[src/rtl/srt_div_pkg.sv]
// Shared sizes and types for the iterative radix-2 SRT mantissa divider.
package srt_div_pkg;

    localparam int ITER   = 26;
    localparam int MANT_W = 24;
    localparam int REM_W  = 26;
    localparam int CNT_W  = $clog2(ITER);

    typedef enum logic [1:0] {IDLE, RUN, DONE} srt_state_t;

    typedef enum logic [1:0] {Q_NEG, Q_ZERO, Q_POS} srt_digit_t;

endpackage

[src/rtl/srt_qds.sv]
// Radix-2 SRT quotient digit selection from the 4-bit integer estimate of 2r.
module srt_qds
    import srt_div_pkg::*;
(
    input  logic [3:0] i_estimate,
    output srt_digit_t o_digit
);

    // Estimate is floor(2r) in two's complement: >=1 picks +1, <=-2 picks -1.
    always_comb begin
        o_digit = Q_ZERO;
        if (!i_estimate[3] && (i_estimate != 4'b0000)) begin
            o_digit = Q_POS;
        end else if (i_estimate[3] && (i_estimate != 4'b1111)) begin
            o_digit = Q_NEG;
        end
    end

endmodule

[src/rtl/srt_radix2_iter.sv]
// Iterative radix-2 SRT mantissa divider, one quotient digit per cycle.
// Define SRT_DIV_EARLY_TERM_EN to finish as soon as the partial remainder becomes zero.
module srt_radix2_iter
    import srt_div_pkg::*;
(
    input  logic              clk,
    input  logic              rst,
    input  logic              in_valid,
    output logic              in_ready,
    input  logic [MANT_W-1:0] in_dividend,
    input  logic [MANT_W-1:0] in_divisor,
    output logic              out_valid,
    input  logic              out_ready,
    output logic [ITER-1:0]   quotient,
    output logic [REM_W-1:0]  current_remainder,
    output logic [REM_W-1:0]  current_divisor,
    output logic              div_err
);

    srt_state_t        r_state;
    logic [MANT_W-1:0] r_d;
    logic [REM_W-1:0]  r_rem;
    logic [ITER-1:0]   r_q;
    logic [ITER-2:0]   r_qm;
    logic [CNT_W-1:0]  r_cnt;
    logic              r_err;

    logic [REM_W:0]    w_r0Full;
    logic [REM_W:0]    w_twoR;
    logic [REM_W-1:0]  w_dAligned;
    logic [REM_W-1:0]  w_rNext;
    logic [ITER-1:0]   w_qNext;
    logic [ITER-2:0]   w_qmNext;
    logic [ITER-1:0]   w_qFinal;
    srt_digit_t        w_digit;
    logic              w_lastDigit;
    logic              w_stop;
    logic              w_unused;

    // Halving x keeps the first partial remainder strictly below d.
    assign w_r0Full   = {3'b000, in_dividend} >> 1;
    assign w_unused   = w_r0Full[REM_W];

    assign w_twoR     = {r_rem, 1'b0};
    assign w_dAligned = {2'b00, r_d};

    srt_qds u_qds (
        .i_estimate (w_twoR[REM_W:REM_W-3]),
        .o_digit    (w_digit)
    );

    // |r'| <= d always holds, so the low REM_W bits of 2r -/+ d are exact.
    always_comb begin
        w_rNext = w_twoR[REM_W-1:0];
        case (w_digit)
            Q_POS:   w_rNext = w_twoR[REM_W-1:0] - w_dAligned;
            Q_NEG:   w_rNext = w_twoR[REM_W-1:0] + w_dAligned;
            default: w_rNext = w_twoR[REM_W-1:0];
        endcase
    end

    // On-the-fly conversion keeps Q and QM = Q - 1ulp so a -1 digit needs no borrow.
    always_comb begin
        w_qNext  = {r_q[ITER-2:0], 1'b0};
        w_qmNext = {r_qm[ITER-3:0], 1'b1};
        case (w_digit)
            Q_POS: begin
                w_qNext  = {r_q[ITER-2:0], 1'b1};
                w_qmNext = {r_q[ITER-3:0], 1'b0};
            end
            Q_NEG: begin
                w_qNext  = {r_qm, 1'b1};
                w_qmNext = {r_qm[ITER-3:0], 1'b0};
            end
            default: begin
                w_qNext  = {r_q[ITER-2:0], 1'b0};
                w_qmNext = {r_qm[ITER-3:0], 1'b1};
            end
        endcase
    end

    assign w_lastDigit = (r_cnt == CNT_W'(ITER - 1));

`ifdef SRT_DIV_EARLY_TERM_EN
    logic             w_rZero;
    logic [CNT_W-1:0] w_shift;

    // Once r' is zero every later digit is zero, so the missing digits are zero fill.
    assign w_rZero  = (w_rNext == '0);
    assign w_shift  = CNT_W'(ITER - 1) - r_cnt;
    assign w_stop   = w_lastDigit || w_rZero;
    assign w_qFinal = w_rZero ? (w_qNext << w_shift) : w_qNext;
`else
    assign w_stop   = w_lastDigit;
    assign w_qFinal = w_qNext;
`endif

    always_ff @(posedge clk) begin
        if (rst) begin
            r_state <= IDLE;
            r_d     <= '0;
            r_rem   <= '0;
            r_q     <= '0;
            r_qm    <= '0;
            r_cnt   <= '0;
            r_err   <= 1'b0;
        end else begin
            case (r_state)
                IDLE: begin
                    if (in_valid) begin
                        r_d   <= in_divisor;
                        r_qm  <= '0;
                        r_cnt <= '0;
                        if (!in_divisor[MANT_W-1]) begin
                            r_err   <= 1'b1;
                            r_q     <= '1;
                            r_rem   <= '0;
                            r_state <= DONE;
                        end else begin
                            r_err   <= 1'b0;
                            r_q     <= '0;
                            r_rem   <= w_r0Full[REM_W-1:0];
                            r_state <= RUN;
                        end
                    end
                end
                RUN: begin
                    r_rem <= w_rNext;
                    r_qm  <= w_qmNext;
                    r_q   <= w_qFinal;
                    r_cnt <= r_cnt + CNT_W'(1);
                    if (w_stop) begin
                        r_state <= DONE;
                    end
                end
                DONE: begin
                    if (out_ready) begin
                        r_state <= IDLE;
                    end
                end
                default: r_state <= IDLE;
            endcase
        end
    end

    assign in_ready          = (r_state == IDLE);
    assign out_valid         = (r_state == DONE);
    assign quotient          = r_q;
    assign current_remainder = r_rem;
    assign current_divisor   = w_dAligned;
    assign div_err           = r_err;

endmodule

[config.mk]
export PLATFORM = ihp-sg13g2
export DESIGN_NAME = srt_radix2_iter
export DESIGN_NICKNAME = d
export VERILOG_FILES = /design/src/rtl/srt_div_pkg.sv /design/src/rtl/srt_qds.sv /design/src/rtl/srt_radix2_iter.sv
export SDC_FILE = /design/constraint.sdc
export NUM_CORES = 1
export LEC_CHECK = 0
export ABC_AREA = 1
export BUFFER_PORTS_ARGS = -buffer_cell sg13g2_buf_2
export CORE_AREA = 18 18 164 181
export DETAILED_ROUTE_END_ITERATION = 10
export DIE_AREA = 0 0 182 199
export GPL_TIMING_DRIVEN = 1
export HOLD_SLACK_MARGIN = 0.02
export PLACE_DENSITY = 0.89
export SYNTH_ARGS = -nofsm -noshare
export SYNTH_HDL_FRONTEND = slang
export SYNTH_SLANG_ARGS = --single-unit
[constraint.sdc]
create_clock -name clk -period 2.65 [get_ports clk]
set_input_delay 0.265 -clock clk [delete_from_list [all_inputs] [get_ports clk]]
set_output_delay 0.265 -clock clk [all_outputs]
set_load 0.02 [all_outputs]
Word-level counts from Yosys, hierarchy flattened:

Cells that the tools add are included.
Widths: inputs -> output; s select.

* $add $sub $neg: 3
* $mul: 0
* div/mod/pow operators: 0
* order comparisons: 0
* equal/unequal tests: 8
* shift operators: 0
* mux-type cells: 21
* bitwise gates (word level): 0
* reduce and logical (&&, ||, !) cells: 10

Operators with widths (count)
* $pmux 26 s2: 4
* $pmux 25 s2: 2
* $mux 26: 3
* $add 26x24->26: 1
* $sub 26x24->26: 1
* $mux 25: 1
* $mux 23: 1
* $mux 2: 5
* $pmux 5 s2: 1
* $pmux 2 s3: 1
* $add 5x1->5 const B: 1
* $eq 5x5->1 const B: 1
* $mux 5: 1
* $eq 2x2->1 const B: 2
* $logic_not 2->1: 2
* $ne 2x2->1 const B: 2
* $ne 4x4->1 const B: 1
* $reduce_and 2->1: 2
* $reduce_bool 4->1: 1
* $reduce_and 3->1: 1
* $eq 2x1->1 const B: 1
* $logic_and 1x1->1: 2
* $mux 1: 2
* $ne 2x1->1 const B: 1
* 2 further kinds: 2

* register bits after elaboration: 109
* bits in latches: 0
* bits in writable memories: 0
* bits in read-only memories: 0
* input bits: 52
* output and inout bits: 81
* word-level logic and storage cells: 49
* memories kept: 0

Logic depth before layout (Yosys ltp):

Gate-level depths: netlist of run 1.

* depth after elaboration: 7
* depth in mapped cells: 37
* depth with buffers taken out: 37

By module:

From an unflattened synthesis of run 1, not the netlist that was laid out.

* cell total of the unflattened synthesis: 1039
* area, all modules: 13435.3 µm²

By module, submodules not included
* srt_radix2_iter: times used 1, cells an instance 1030, area an instance 13360.9 µm², sequential area each 5339.8 µm²
* srt_qds: times used 1, cells an instance 9, area an instance 74.4 µm², sequential area each 0.0 µm²

Worst setup path before layout of run 1:

OpenSTA, ideal clock, no wires.

* path kind: register to register
* start point: register r_rem[1] (netlist: current_remainder[1])
* end point: register r_rem[25] (netlist: current_remainder[25])
* library setup time: 0.126 ns
* arrival time: 2.205 ns
* required time: 2.524 ns
* slack: 0.319 ns
* stages on the path, launching flop included: 36
* buffers on the path: 1
* period minus slack after synthesis: 2.331 ns
* path through: dfrbpq_1 buf_8 xor2_1 nand2_2 nand2_2 nand2_2 nand2_2 nand2_2 nand2_2 nand2_2 nand2_2 nand2_2 nand2_2 nand2_2 nand2_2 nand2_2 nand2_2 nand2_2 nand2_2 nand2_2 nand2_2 nand2_2 nand2_2 nand2_2 nand2_2 nand2_2 nand2_2 nand2_2 nand2_2 nand2_2 nand2_2 nand3_1 nand3_1 nand2_1 o21ai_1 a21oi_1

* word-level cells in the longest chain between the ends: 3
* elaborated cells on any way between the ends: 4
* classes of those cells: add/sub: 2; mux: 2

Ends and longest elaborated chain
* from (decl): RTL line srt_radix2_iter.sv:22 `logic [REM_W-1:0] r_rem;`
* from (signal assigned): RTL line srt_radix2_iter.sv:122 `r_rem <= w_r0Full[REM_W-1:0];`
* from (signal assigned): RTL line srt_radix2_iter.sv:128 `r_rem <= w_rNext;`
* $add 26x24->26 / $sub 26x24->26 (equally long branches): RTL line srt_radix2_iter.sv:57, srt_radix2_iter.sv:56
* $pmux 26 s2 (*): RTL line srt_radix2_iter.sv:55 `case (w_digit)`
* $pmux 26 s2 (*): RTL line srt_radix2_iter.sv:108 `case (r_state)`

Mark *: on every way between the ends. The rest lies on a longest branch, timed or not.
A chain may end at the register's enable or synchronous reset.

Final worst setup path of run 1:

* start point: register r_d[2]
* end point: register r_rem[25] (netlist: current_remainder[25])

* word-level cells in the longest chain between the ends: 3
* elaborated cells on any way between the ends: 4
* classes of those cells: add/sub: 2; mux: 2

Ends and longest elaborated chain
* from (decl): RTL line srt_radix2_iter.sv:21 `logic [MANT_W-1:0] r_d;`
* from (signal assigned): RTL line srt_radix2_iter.sv:111 `r_d <= in_divisor;`
* $add 26x24->26 / $sub 26x24->26 (equally long branches): RTL line srt_radix2_iter.sv:57, srt_radix2_iter.sv:56
* $pmux 26 s2 (*): RTL line srt_radix2_iter.sv:55
* $pmux 26 s2 (*): RTL line srt_radix2_iter.sv:108

Marks and branches as above.

==> results of run 1 <==
## sequential cells by signal (all words and copies together) (netlist names)
name	cells
r_qm	25
r_d	24
current_remainder	26
div_err	1
r_cnt	5
quotient	26
r_state	2
## metal layers
metal,wire (um),share of wire,vias up
Metal1,-,-,4113
Metal2,16300,0.54,3508
Metal3,11900,0.40,334
Metal4,1730,0.058,9
Metal5,83,0.0028,-
## through the flow
stage	total power, W	setup TNS (ns)	utilization	hold slack [ns]	cells
floorplan	0.00295	0	-	0.258	1163
global placement	0.00317	0	0.663	0.277	1306
detailed placement	0.00319	0	0.663	0.283	1306
CTS	0.00458	0	0.697	0.0940	1326
global route	0.00479	-0.434	0.711	0.103	1363
finish	0.00463	0	0.711	0.128	1363
## layout make-up
type	count	area [um2]	share of cell area
clock buffers	17	749	0.0456
clock inverters	3	16.3	0.000995
inverters	93	506	0.0308
multi-input cells	786	6990	0.426
flip-flops and latches	109	5350	0.326
tie cells	111	806	0.0491
repair buffers	244	2010	0.122
## where the power goes
| part | internal (W) | switching, W |
|---|---|---|
| clock network | 0.000908 | 0.000477 |
| registers | 0.00236 | 0.0000781 |
| logic | 0.000278 | 0.000523 |
## Yosys cell counts, types with 4 or more instances
library cell	n
buf_1	53
inv_1	93
nor2_1	78
dfrbpq_1	109
buf_4	7
nand3_1	83
a22oi_1	56
nand2b_1	7
xnor2_1	4
nor3_1	4
nand2_2	42
a21o_1	32
nand2_1	235
o21ai_1	41
nor2b_1	15
a21oi_1	173
## final timing paths
| kind | to | slack [ns] |
|---|---|---|
| max | current_remainder[25] | 0.08 |
| min reg2reg | r_cnt[4] | 0.30 |
| max reg2reg | current_remainder[25] | 0.08 |
| min | r_d[15] | 0.13 |
## cells by family (layout without fill, tap and decap cells)
| logic type | Yosys count | after routing | share of synthesized area |
|---|---|---|---|
| xor gates and xnor gates | 6 | 6 | 0.00653 |
| other | 2 | 111 | 0.00109 |
| AOI/OAI and AO/OA | 305 | 305 | 0.225 |
| buffers and inverters | 157 | 357 | 0.0787 |
| and+or+nand+nor | 475 | 475 | 0.288 |
| DFF | 109 | 109 | 0.401 |
## timing repair
action | CTS | global route
endpoints found under the setup margin | 0 | 7
setup buffers | 0 | 37
hold buffers | 0 | 0
gates resized for setup | 0 | 19
## worst register-to-register path: cells and delay by family, from the launching register on
family	cells	stage delay (ns)
flip-flops	1	0.21
AND/OR/NAND/NOR	32	1.89
XOR/XNOR	1	0.21
AO/OA/AOI/OAI	2	0.14
==> flow_metrics.py, run 1 <==
metrics = {
    "logic_synthesis": {
        "synth-seq-area-share": 0.401,
        "syn_area_um2": 13300,
        "yosys.area.top_type": "dfrbpq_1",
        "synth_cell_type_count": 29,
        "synthFlopType": "dfrbpq_1",
        "ys.warnings.count": 1,
        "postSynthCellCount": 1054,
        "ys_ff_latch": 109,
        "synth_area_per_cell_um2": 12.6,
        "yosys.area.top_type_share": 0.401,
        "synthTopCellsByArea": "dfrbpq_1, nand2_1, a21oi_1, nand3_1, a22oi_1",
    },
    "sta": {
        "hold_violations": 0,
        "post-route-min-period_ns": 2.57,
        "worst_clock_skew_ns": 0.00306,
        "setup_violations": 0,
        "layout_setup_ws_ns": 0.0811,
        "final_max_slew_viol_count": 0,
        "drv_fanout": 1,
        "period_share": 0.969,
        "timing.fmax_mhz": 389,
        "tightest_slew_ns": 0.371,
        "relSlewSlack": 0.852,
        "grt_setup_unrepaired": "yes",
    },
    "floorplan": {
        "initial_core_util": 0.577,
        "io_pins": 133,
        "die_area_um2": 36200,
        "fp.dieH_um": 199,
        "coreArea_um2": 23100,
        "num_rows": 42,
        "num_tap_cells": 0,
        "die_w_um": 182,
    },
    "placement": {
        "postPlaceCellArea_um2": 15300,
        "preCtsSetupSlack_ns": 0.0803,
        "dp_hpwl_um": 23100,
        "io_buffers": 129,
        "place.gp.congestion": 0.531,
    },
    "detailed_routing": {
        "wl_per_cell_um": 22.0,
        "drc_errors": 0,
        "avgViaCountPerCell": 5.84,
        "drt_iter0_drc": 522,
        "finalWirelength_um": 30000,
        "ant_nets": 0,
        "num_vias": 7964,
        "first_pass_iters": 4,
    },
    "critical_path": {
        "worst_setup_path_end_kind": "flip-flop",
        "cpMaxStageDelayCell": "dfrbpq_2",
        "crit_top_cell": "nand2_2",
        "crit_type": "flip-flop to flip-flop",
        "slowest_delay_ns": 0.21,
        "crit_cells": 35,
        "critical-path-top-delay-family": "simple AND/OR/NAND/NOR gates",
        "startpoint": "r_d[2]",
        "cp_num_buf_inv": 0,
        "cp_max_fo": 4,
        "reg2reg_from": "r_d[2]",
        "reg2reg_depth": 35,
        "start_kind": "flip-flop",
        "cp.required_ns": 2.82,
        "arrival_ns": 2.74,
    },
    "status": {
        "status": "finished, violations left",
        "violations": "fanout limit",
    },
    "global_route": {
        "grt_pass1_wl_um": 46600,
        "grt_start_max_net_pins": 17,
        "grtUsagemetal4": 0.00681,
        "busiest_layer": "Metal2",
        "first_global_vias": 7345,
        "antenna_found_initial": 0,
        "metal2_usage": 0.296,
        "gr-total-overflow": 0,
        "metal3_usage": 0.153,
        "track_usage": 0.109,
    },
    "clock_tree": {
        "clock_latency_ns": 0.30,
        "cts_tree": "done",
        "h-tree-depth": 4,
        "cts_root_buf": "buf_8",
        "clk_pin_slew_worst_paths_ns": 0.03,
        "cts_buffers": 17,
        "cts.sinks": 109,
        "cts_buffer_depth": 2,
    },
    "final_layout": {
        "area_delta_synth_final_pct": 23.2,
        "num_antenna_cells": 0,
        "layout_common_cells": "nand2_1, a21oi_1, buf_2, buf_1, tiehi",
        "final_cell_area_um2": 16400,
        "drive_gt1_frac": 0.154,
        "nNetsFinal": 1414,
        "n_fill_cell": 1132,
        "layout_commonest_cell": "nand2_1",
    },
    "power_and_ir_drop": {
        "total_leakage_power_nw": 503,
        "ir_drop_v": 0.0141,
        "p_per_area_nw_per_um2": 282,
    },
    "hold_path": {
        "hold_start": "in_divisor[15]",
        "hold_depth": 3,
        "hp-class": "input port to flip-flop",
    },
    "job": {
        "cap_viol_max_count": 0,
    },
}
Note: power is estimated with default switching activity, not from simulation.
==> inputs of run 2 (changes only) <==
--- a/config.mk
+++ b/config.mk
@@ -12,7 +12,7 @@
 export DIE_AREA = 0 0 182 199
 export GPL_TIMING_DRIVEN = 1
 export HOLD_SLACK_MARGIN = 0.02
-export PLACE_DENSITY = 0.89
+export PLACE_DENSITY = 0.93
 export SYNTH_ARGS = -nofsm -noshare
 export SYNTH_HDL_FRONTEND = slang
 export SYNTH_SLANG_ARGS = --single-unit
==> run 2 against run 1 <==
Effect of this change:
- the run still ends with fanout limit unresolved
- via count up 2.0%
- final area up 0.39%
- worst setup slack worse by 0.060 ns
==> flow_metrics.py, run 2 (same netlist as run 1, synthesis figures left out) <==
metrics = {
    "status": {
        "status": "finished, violations left",
        "violations": "fanout limit",
    },
    "detailed_routing": {
        "finalWirelength_um": 31200,
        "wl_per_cell_um": 22.8,
        "num_vias": 8125,
        "drt-metal2-wl_um": 16400,
        "avgViaCountPerCell": 5.93,
        "drc_errors": 0,
        "dr_wl_metal3_um": 12400,
        "wl_metal4_um": 2380,
        "ant_nets": 0,
        "first_pass_iters": 5,
        "drt_iter0_drc": 745,
    },
    "sta": {
        "drv_fanout": 1,
        "tightest_slew_ns": 0.361,
        "post-route-min-period_ns": 2.63,
        "relSlewSlack": 0.856,
        "timing.fmax_mhz": 380,
        "setup_violations": 0,
        "period_share": 0.992,
        "hold_violations": 0,
        "grt_setup_unrepaired": "yes",
        "final_max_slew_viol_count": 0,
        "tns_ns": 0,
        "worst_clock_skew_ns": 0.00862,
    },
    "critical_path": {
        "cpMaxStageDelayCell": "dfrbpq_2",
        "crit_type": "flip-flop to flip-flop",
        "slowest_delay_ns": 0.20,
        "worst_setup_path_end_kind": "flip-flop",
        "rrSetupSlack_ns": 0.02,
        "reg2reg_from": "r_d[2]",
        "arrival_ns": 2.81,
        "setup.worst_path.end": "current_remainder[23]",
        "regToRegEndpoint": "current_remainder[23]",
        "reg2reg_depth": 36,
        "crit_top_cell": "nand2_2",
        "start_kind": "flip-flop",
        "cp_max_fo": 4,
        "cp.required_ns": 2.83,
        "startpoint": "r_d[2]",
    },
    "hold_path": {
        "hold_start": "in_divisor[17]",
        "hp-class": "input port to flip-flop",
    },
    "clock_tree": {
        "clock_latency_ns": 0.30,
        "clk_pin_slew_worst_paths_ns": 0.03,
        "cts.sinks": 109,
        "postCtsHoldBufs": 0,
        "cts_tree": "done",
        "cts_buffer_depth": 2,
        "h-tree-depth": 4,
        "cts_root_buf": "buf_8",
        "cts_buffers": 17,
    },
    "placement": {
        "io_buffers": 129,
        "place.gp.congestion": 0.532,
        "dp_hpwl_um": 23600,
    },
    "floorplan": {
        "num_rows": 42,
        "die_area_um2": 36200,
        "coreArea_um2": 23100,
        "fp.dieH_um": 199,
        "num_tap_cells": 0,
        "die_w_um": 182,
        "initial_core_util": 0.577,
        "io_pins": 133,
    },
    "global_route": {
        "first_global_vias": 7389,
        "grt_start_max_net_pins": 17,
        "gr-total-overflow": 0,
        "track_usage": 0.112,
        "antenna_found_initial": 0,
        "grt_pass1_wl_um": 47600,
    },
    "final_layout": {
        "layout_commonest_cell": "nand2_1",
        "layout_common_cells": "nand2_1, a21oi_1, buf_2, buf_1, tiehi",
        "final_util": 0.714,
        "drive_gt1_frac": 0.156,
        "area_delta_synth_final_pct": 23.6,
        "nNetsFinal": 1420,
        "num_antenna_cells": 0,
    },
    "job": {
        "cap_viol_max_count": 0,
    },
    "power_and_ir_drop": {
        "p_per_area_nw_per_um2": 282,
        "ir_drop_v": 0.0120,
        "total_leakage_power_nw": 510,
    },
}
[run 2: cell types whose count changed in the layout (fill, tap and decap cells not counted)]
cell / previous run / this run
nor2_1: 77 / 76
buf_2: 130 / 129
dfrbpq_1: 106 / 105
a21oi_2: 1 / 4
a21oi_1: 172 / 169
buf_1: 114 / 121
dfrbpq_2: 3 / 4
nor2_2: 2 / 3
[run 2: power breakdown]
part           switching (W)  internal [W]  total [W]
sequential         0.0000788       0.00236    0.00244
combinational       0.000533      0.000282   0.000815
clock               0.000480      0.000908    0.00139
[run 2: layout make-up]
cell class / instances / area (um2)
multi-input cells: 786 / 7010
fillers: 1100 / 6610
flip-flops and latches: 109 / 5350
repair buffers: 250 / 2050
tie cells: 111 / 806
clock buffers: 17 / 749
inverters: 93 / 506
clock inverters: 3 / 16.3
[run 2: critical path, delay by kind of cell (launching register included)]
family	cells	cell delay, ns
flip-flops	1	0.20
XOR/XNOR	1	0.20
AND/OR/NAND/NOR	34	2.03
AO/OA/AOI/OAI	1	0.06
[run 2: per-stage QoR]
step	power [W]	instances	cell area, um2	hold slack [ns]	setup slack [ns]
4_1_cts	0.00459	1325	16100	0.102	0.0320
2_1_floorplan	0.00295	1163	14100	0.258	0.319
3_5_place_dp	0.00320	1305	15300	0.286	0.0752
5_1_grt	0.00482	1369	16500	0.0976	-0.176
6_report	0.00464	1369	16500	0.125	0.0213
3_3_place_gp	0.00317	1305	15300	0.277	0.188
[run 2: how the worst min path moves through the flow]
stage                     to  slack (ns)  cells after the start
global placement    r_cnt[2]        0.28                      2
CTS                  r_d[10]        0.10                      3
global route         r_d[10]         0.1                      3
floorplan           r_cnt[4]        0.26                      1
finish               r_d[17]        0.12                      3
detailed placement  r_cnt[4]        0.29                      1
[run 2: layer usage]
metal   vias up  share of wire  GRT usage
Metal5        -              0          0
Metal4        0          0.076    0.00441
Metal3      397           0.40      0.158
Metal2     3612           0.53      0.305
Metal1     4116              -          -
[run 2: timing repair]
action | in CTS | in global routing
setup buffers | 0 | 44
gates resized for setup | 0 | 24
setup endpoints to repair | 0 | 7
==> inputs of run 3 (changes only) <==
--- a/config.mk
+++ b/config.mk
@@ -6,13 +6,13 @@
 export NUM_CORES = 1
 export LEC_CHECK = 0
 export ABC_AREA = 1
-export BUFFER_PORTS_ARGS = -buffer_cell sg13g2_buf_2
-export CORE_AREA = 18 18 164 181
+export CORE_AREA = 18 18 162 179
 export DETAILED_ROUTE_END_ITERATION = 10
-export DIE_AREA = 0 0 182 199
+export DIE_AREA = 0 0 180 197
+export DONT_BUFFER_PORTS = 1
 export GPL_TIMING_DRIVEN = 1
 export HOLD_SLACK_MARGIN = 0.02
-export PLACE_DENSITY = 0.93
+export PLACE_DENSITY = 0.88
 export SYNTH_ARGS = -nofsm -noshare
 export SYNTH_HDL_FRONTEND = slang
 export SYNTH_SLANG_ARGS = --single-unit
==> run 3 against run 2 <==
Effect of this change:
- the run still ends with fanout limit unresolved
- combinational power is 22% lower
- worst setup slack improved by 0.048 ns
- sequential share of layout area rose by 2.6 points
- first-iteration DRC count shrank 23%
- routed wire length fell by 8.5%
- critical path type unchanged
- critical endpoint is now current_remainder[25]
- largest power group unchanged
==> flow_metrics.py, run 3 (same netlist as run 1, synthesis figures left out) <==
metrics = {
    "floorplan": {
        "coreArea_um2": 22800,
        "io_pins": 133,
        "fp.dieH_um": 197,
        "num_rows": 42,
        "num_tap_cells": 0,
        "die_area_um2": 35500,
        "initial_core_util": 0.585,
        "die_w_um": 180,
    },
    "sta": {
        "period_share": 0.974,
        "final_max_slew_viol_count": 0,
        "hold_violations": 0,
        "setup_violations": 0,
        "post-route-min-period_ns": 2.58,
        "relSlewSlack": 0.838,
        "tightest_slew_ns": 0.406,
        "drv_fanout": 2,
        "grt_setup_unrepaired": "yes",
        "worst_clock_skew_ns": 0.00620,
        "timing.fmax_mhz": 388,
    },
    "power_and_ir_drop": {
        "ir_drop_v": 0.00682,
        "p_per_area_nw_per_um2": 296,
        "p_clk_frac": 0.306,
        "combPwrFrac": 0.141,
        "netSwitchingFraction": 0.229,
        "total_leakage_power_nw": 542,
        "seqPwrFrac": 0.553,
        "p_sw_w": 0.00103,
        "p_int_w": 0.00348,
    },
    "final_layout": {
        "layout_common_cells": "nand2_1, a21oi_1, tiehi, buf_1, dfrbpq_1",
        "regArea_um2": 5350,
        "drive_gt1_frac": 0.0699,
        "multi_input_area_um2": 6980,
        "final_util": 0.669,
        "area_delta_synth_final_pct": 14.3,
        "nNetsFinal": 1281,
        "n_fill_cell": 1178,
        "layout_commonest_cell": "nand2_1",
        "instances_no_fill": 1230,
        "num_antenna_cells": 0,
    },
    "placement": {
        "numPlacedInstances": 1174,
        "io_buffers": 0,
        "place.gp.congestion": 0.520,
        "dp_hpwl_um": 21900,
    },
    "clock_tree": {
        "cts_root_buf": "buf_8",
        "cts_buffer_depth": 2,
        "cts.sinks": 109,
        "clock_latency_ns": 0.30,
        "clk_pin_slew_worst_paths_ns": 0.03,
        "cts_tree": "done",
        "cts_buffers": 17,
        "h-tree-depth": 4,
    },
    "detailed_routing": {
        "num_vias": 7446,
        "wl_metal4_um": 1400,
        "finalWirelength_um": 28500,
        "drt_iter0_drc": 574,
        "ant_nets": 0,
        "dr_wl_metal3_um": 11700,
        "drc_errors": 0,
        "wl_per_cell_um": 23.2,
        "first_pass_iters": 4,
        "avgViaCountPerCell": 6.05,
        "drt-metal2-wl_um": 15400,
    },
    "critical_path": {
        "cpMaxStageDelayCell": "dfrbpq_2",
        "slowest_delay_ns": 0.21,
        "worst_setup_path_end_kind": "flip-flop",
        "start_kind": "flip-flop",
        "crit_top_cell": "nand2_2",
        "cp.required_ns": 2.82,
        "crit_type": "flip-flop to flip-flop",
        "arrival_ns": 2.76,
        "cp_max_fo": 5,
        "critical-path-top-delay-family": "simple AND/OR/NAND/NOR gates",
        "cp_num_buf_inv": 0,
    },
    "global_route": {
        "grt_start_max_net_pins": 86,
        "first_global_vias": 6960,
        "gr-total-overflow": 0,
        "grt_pass1_wl_um": 45000,
        "track_usage": 0.106,
        "antenna_found_initial": 0,
    },
    "status": {
        "status": "finished, violations left",
        "violations": "fanout limit",
    },
    "hold_path": {
        "hp-class": "input port to flip-flop",
    },
    "job": {
        "cap_viol_max_count": 0,
    },
}
-- run 3: cell types whose count changed in the layout (fill, tap and decap cells not counted), sizes merged --
cell,delta
buf,-141
dlygate4sd3,+2
-- run 3: final cells by class --
class,count,area share
Sequential cell,109,0.351
Timing Repair Buffer,111,0.0544
Clock buffer,17,0.0492
Multi-Input combinational cell,786,0.458
Inverter,93,0.0335
Tie cell,111,0.0529
Clock inverter,3,0.00107
-- run 3: power by group through the flow --
stage                     Sequential [W]  Clock, W  Combinational, W
final                            0.00250   0.00138          0.000637
after global routing             0.00251   0.00146          0.000718
after CTS                        0.00250   0.00141          0.000582
after detailed placement         0.00252         0          0.000579
after global placement           0.00252         0          0.000561
after floorplan                  0.00249         0          0.000465
-- run 3: per-layer routing --
metal   vias up  track usage  share of wire
Metal1     3838            -              -
Metal2     3351        0.284           0.54
Metal3      257        0.155           0.41
Metal4        0     0.000127          0.049
Metal5        -            0              0
-- run 3: worst paths after layout --
check / slack, ns / depth (start not counted) / from / endpoint
setup / recovery: 0.07 / 28 / r_d[1] / current_remainder[25]
hold / removal: 0.03 / 1 / rst / r_state[0]
setup reg to reg: 0.07 / 28 / r_d[1] / current_remainder[25]
hold reg to reg: 0.29 / 1 / r_cnt[4] / r_cnt[4]
-- run 3: per-stage QoR --
stage	setup TNS (ns)	total power, W	area (um2)	hold slack [ns]	setup WS [ns]
6_report	0	0.00451	15200	0.0291	0.0696
5_1_grt	-0.362	0.00469	15200	0.0242	-0.110
4_1_cts	0	0.00449	14900	0.0202	0.0553
3_5_place_dp	0	0.00310	14100	0.284	0.0663
3_3_place_gp	0	0.00308	14100	0.278	0.174
2_1_floorplan	0	0.00295	14100	0.258	0.319
-- run 3: repair_timing --
action | in CTS | in global routing
endpoints found under the hold margin | 0 | 9
setup buffers | 0 | 34
setup endpoints to repair | 0 | 7
hold buffers | 0 | 2
resized for setup | 0 | 23
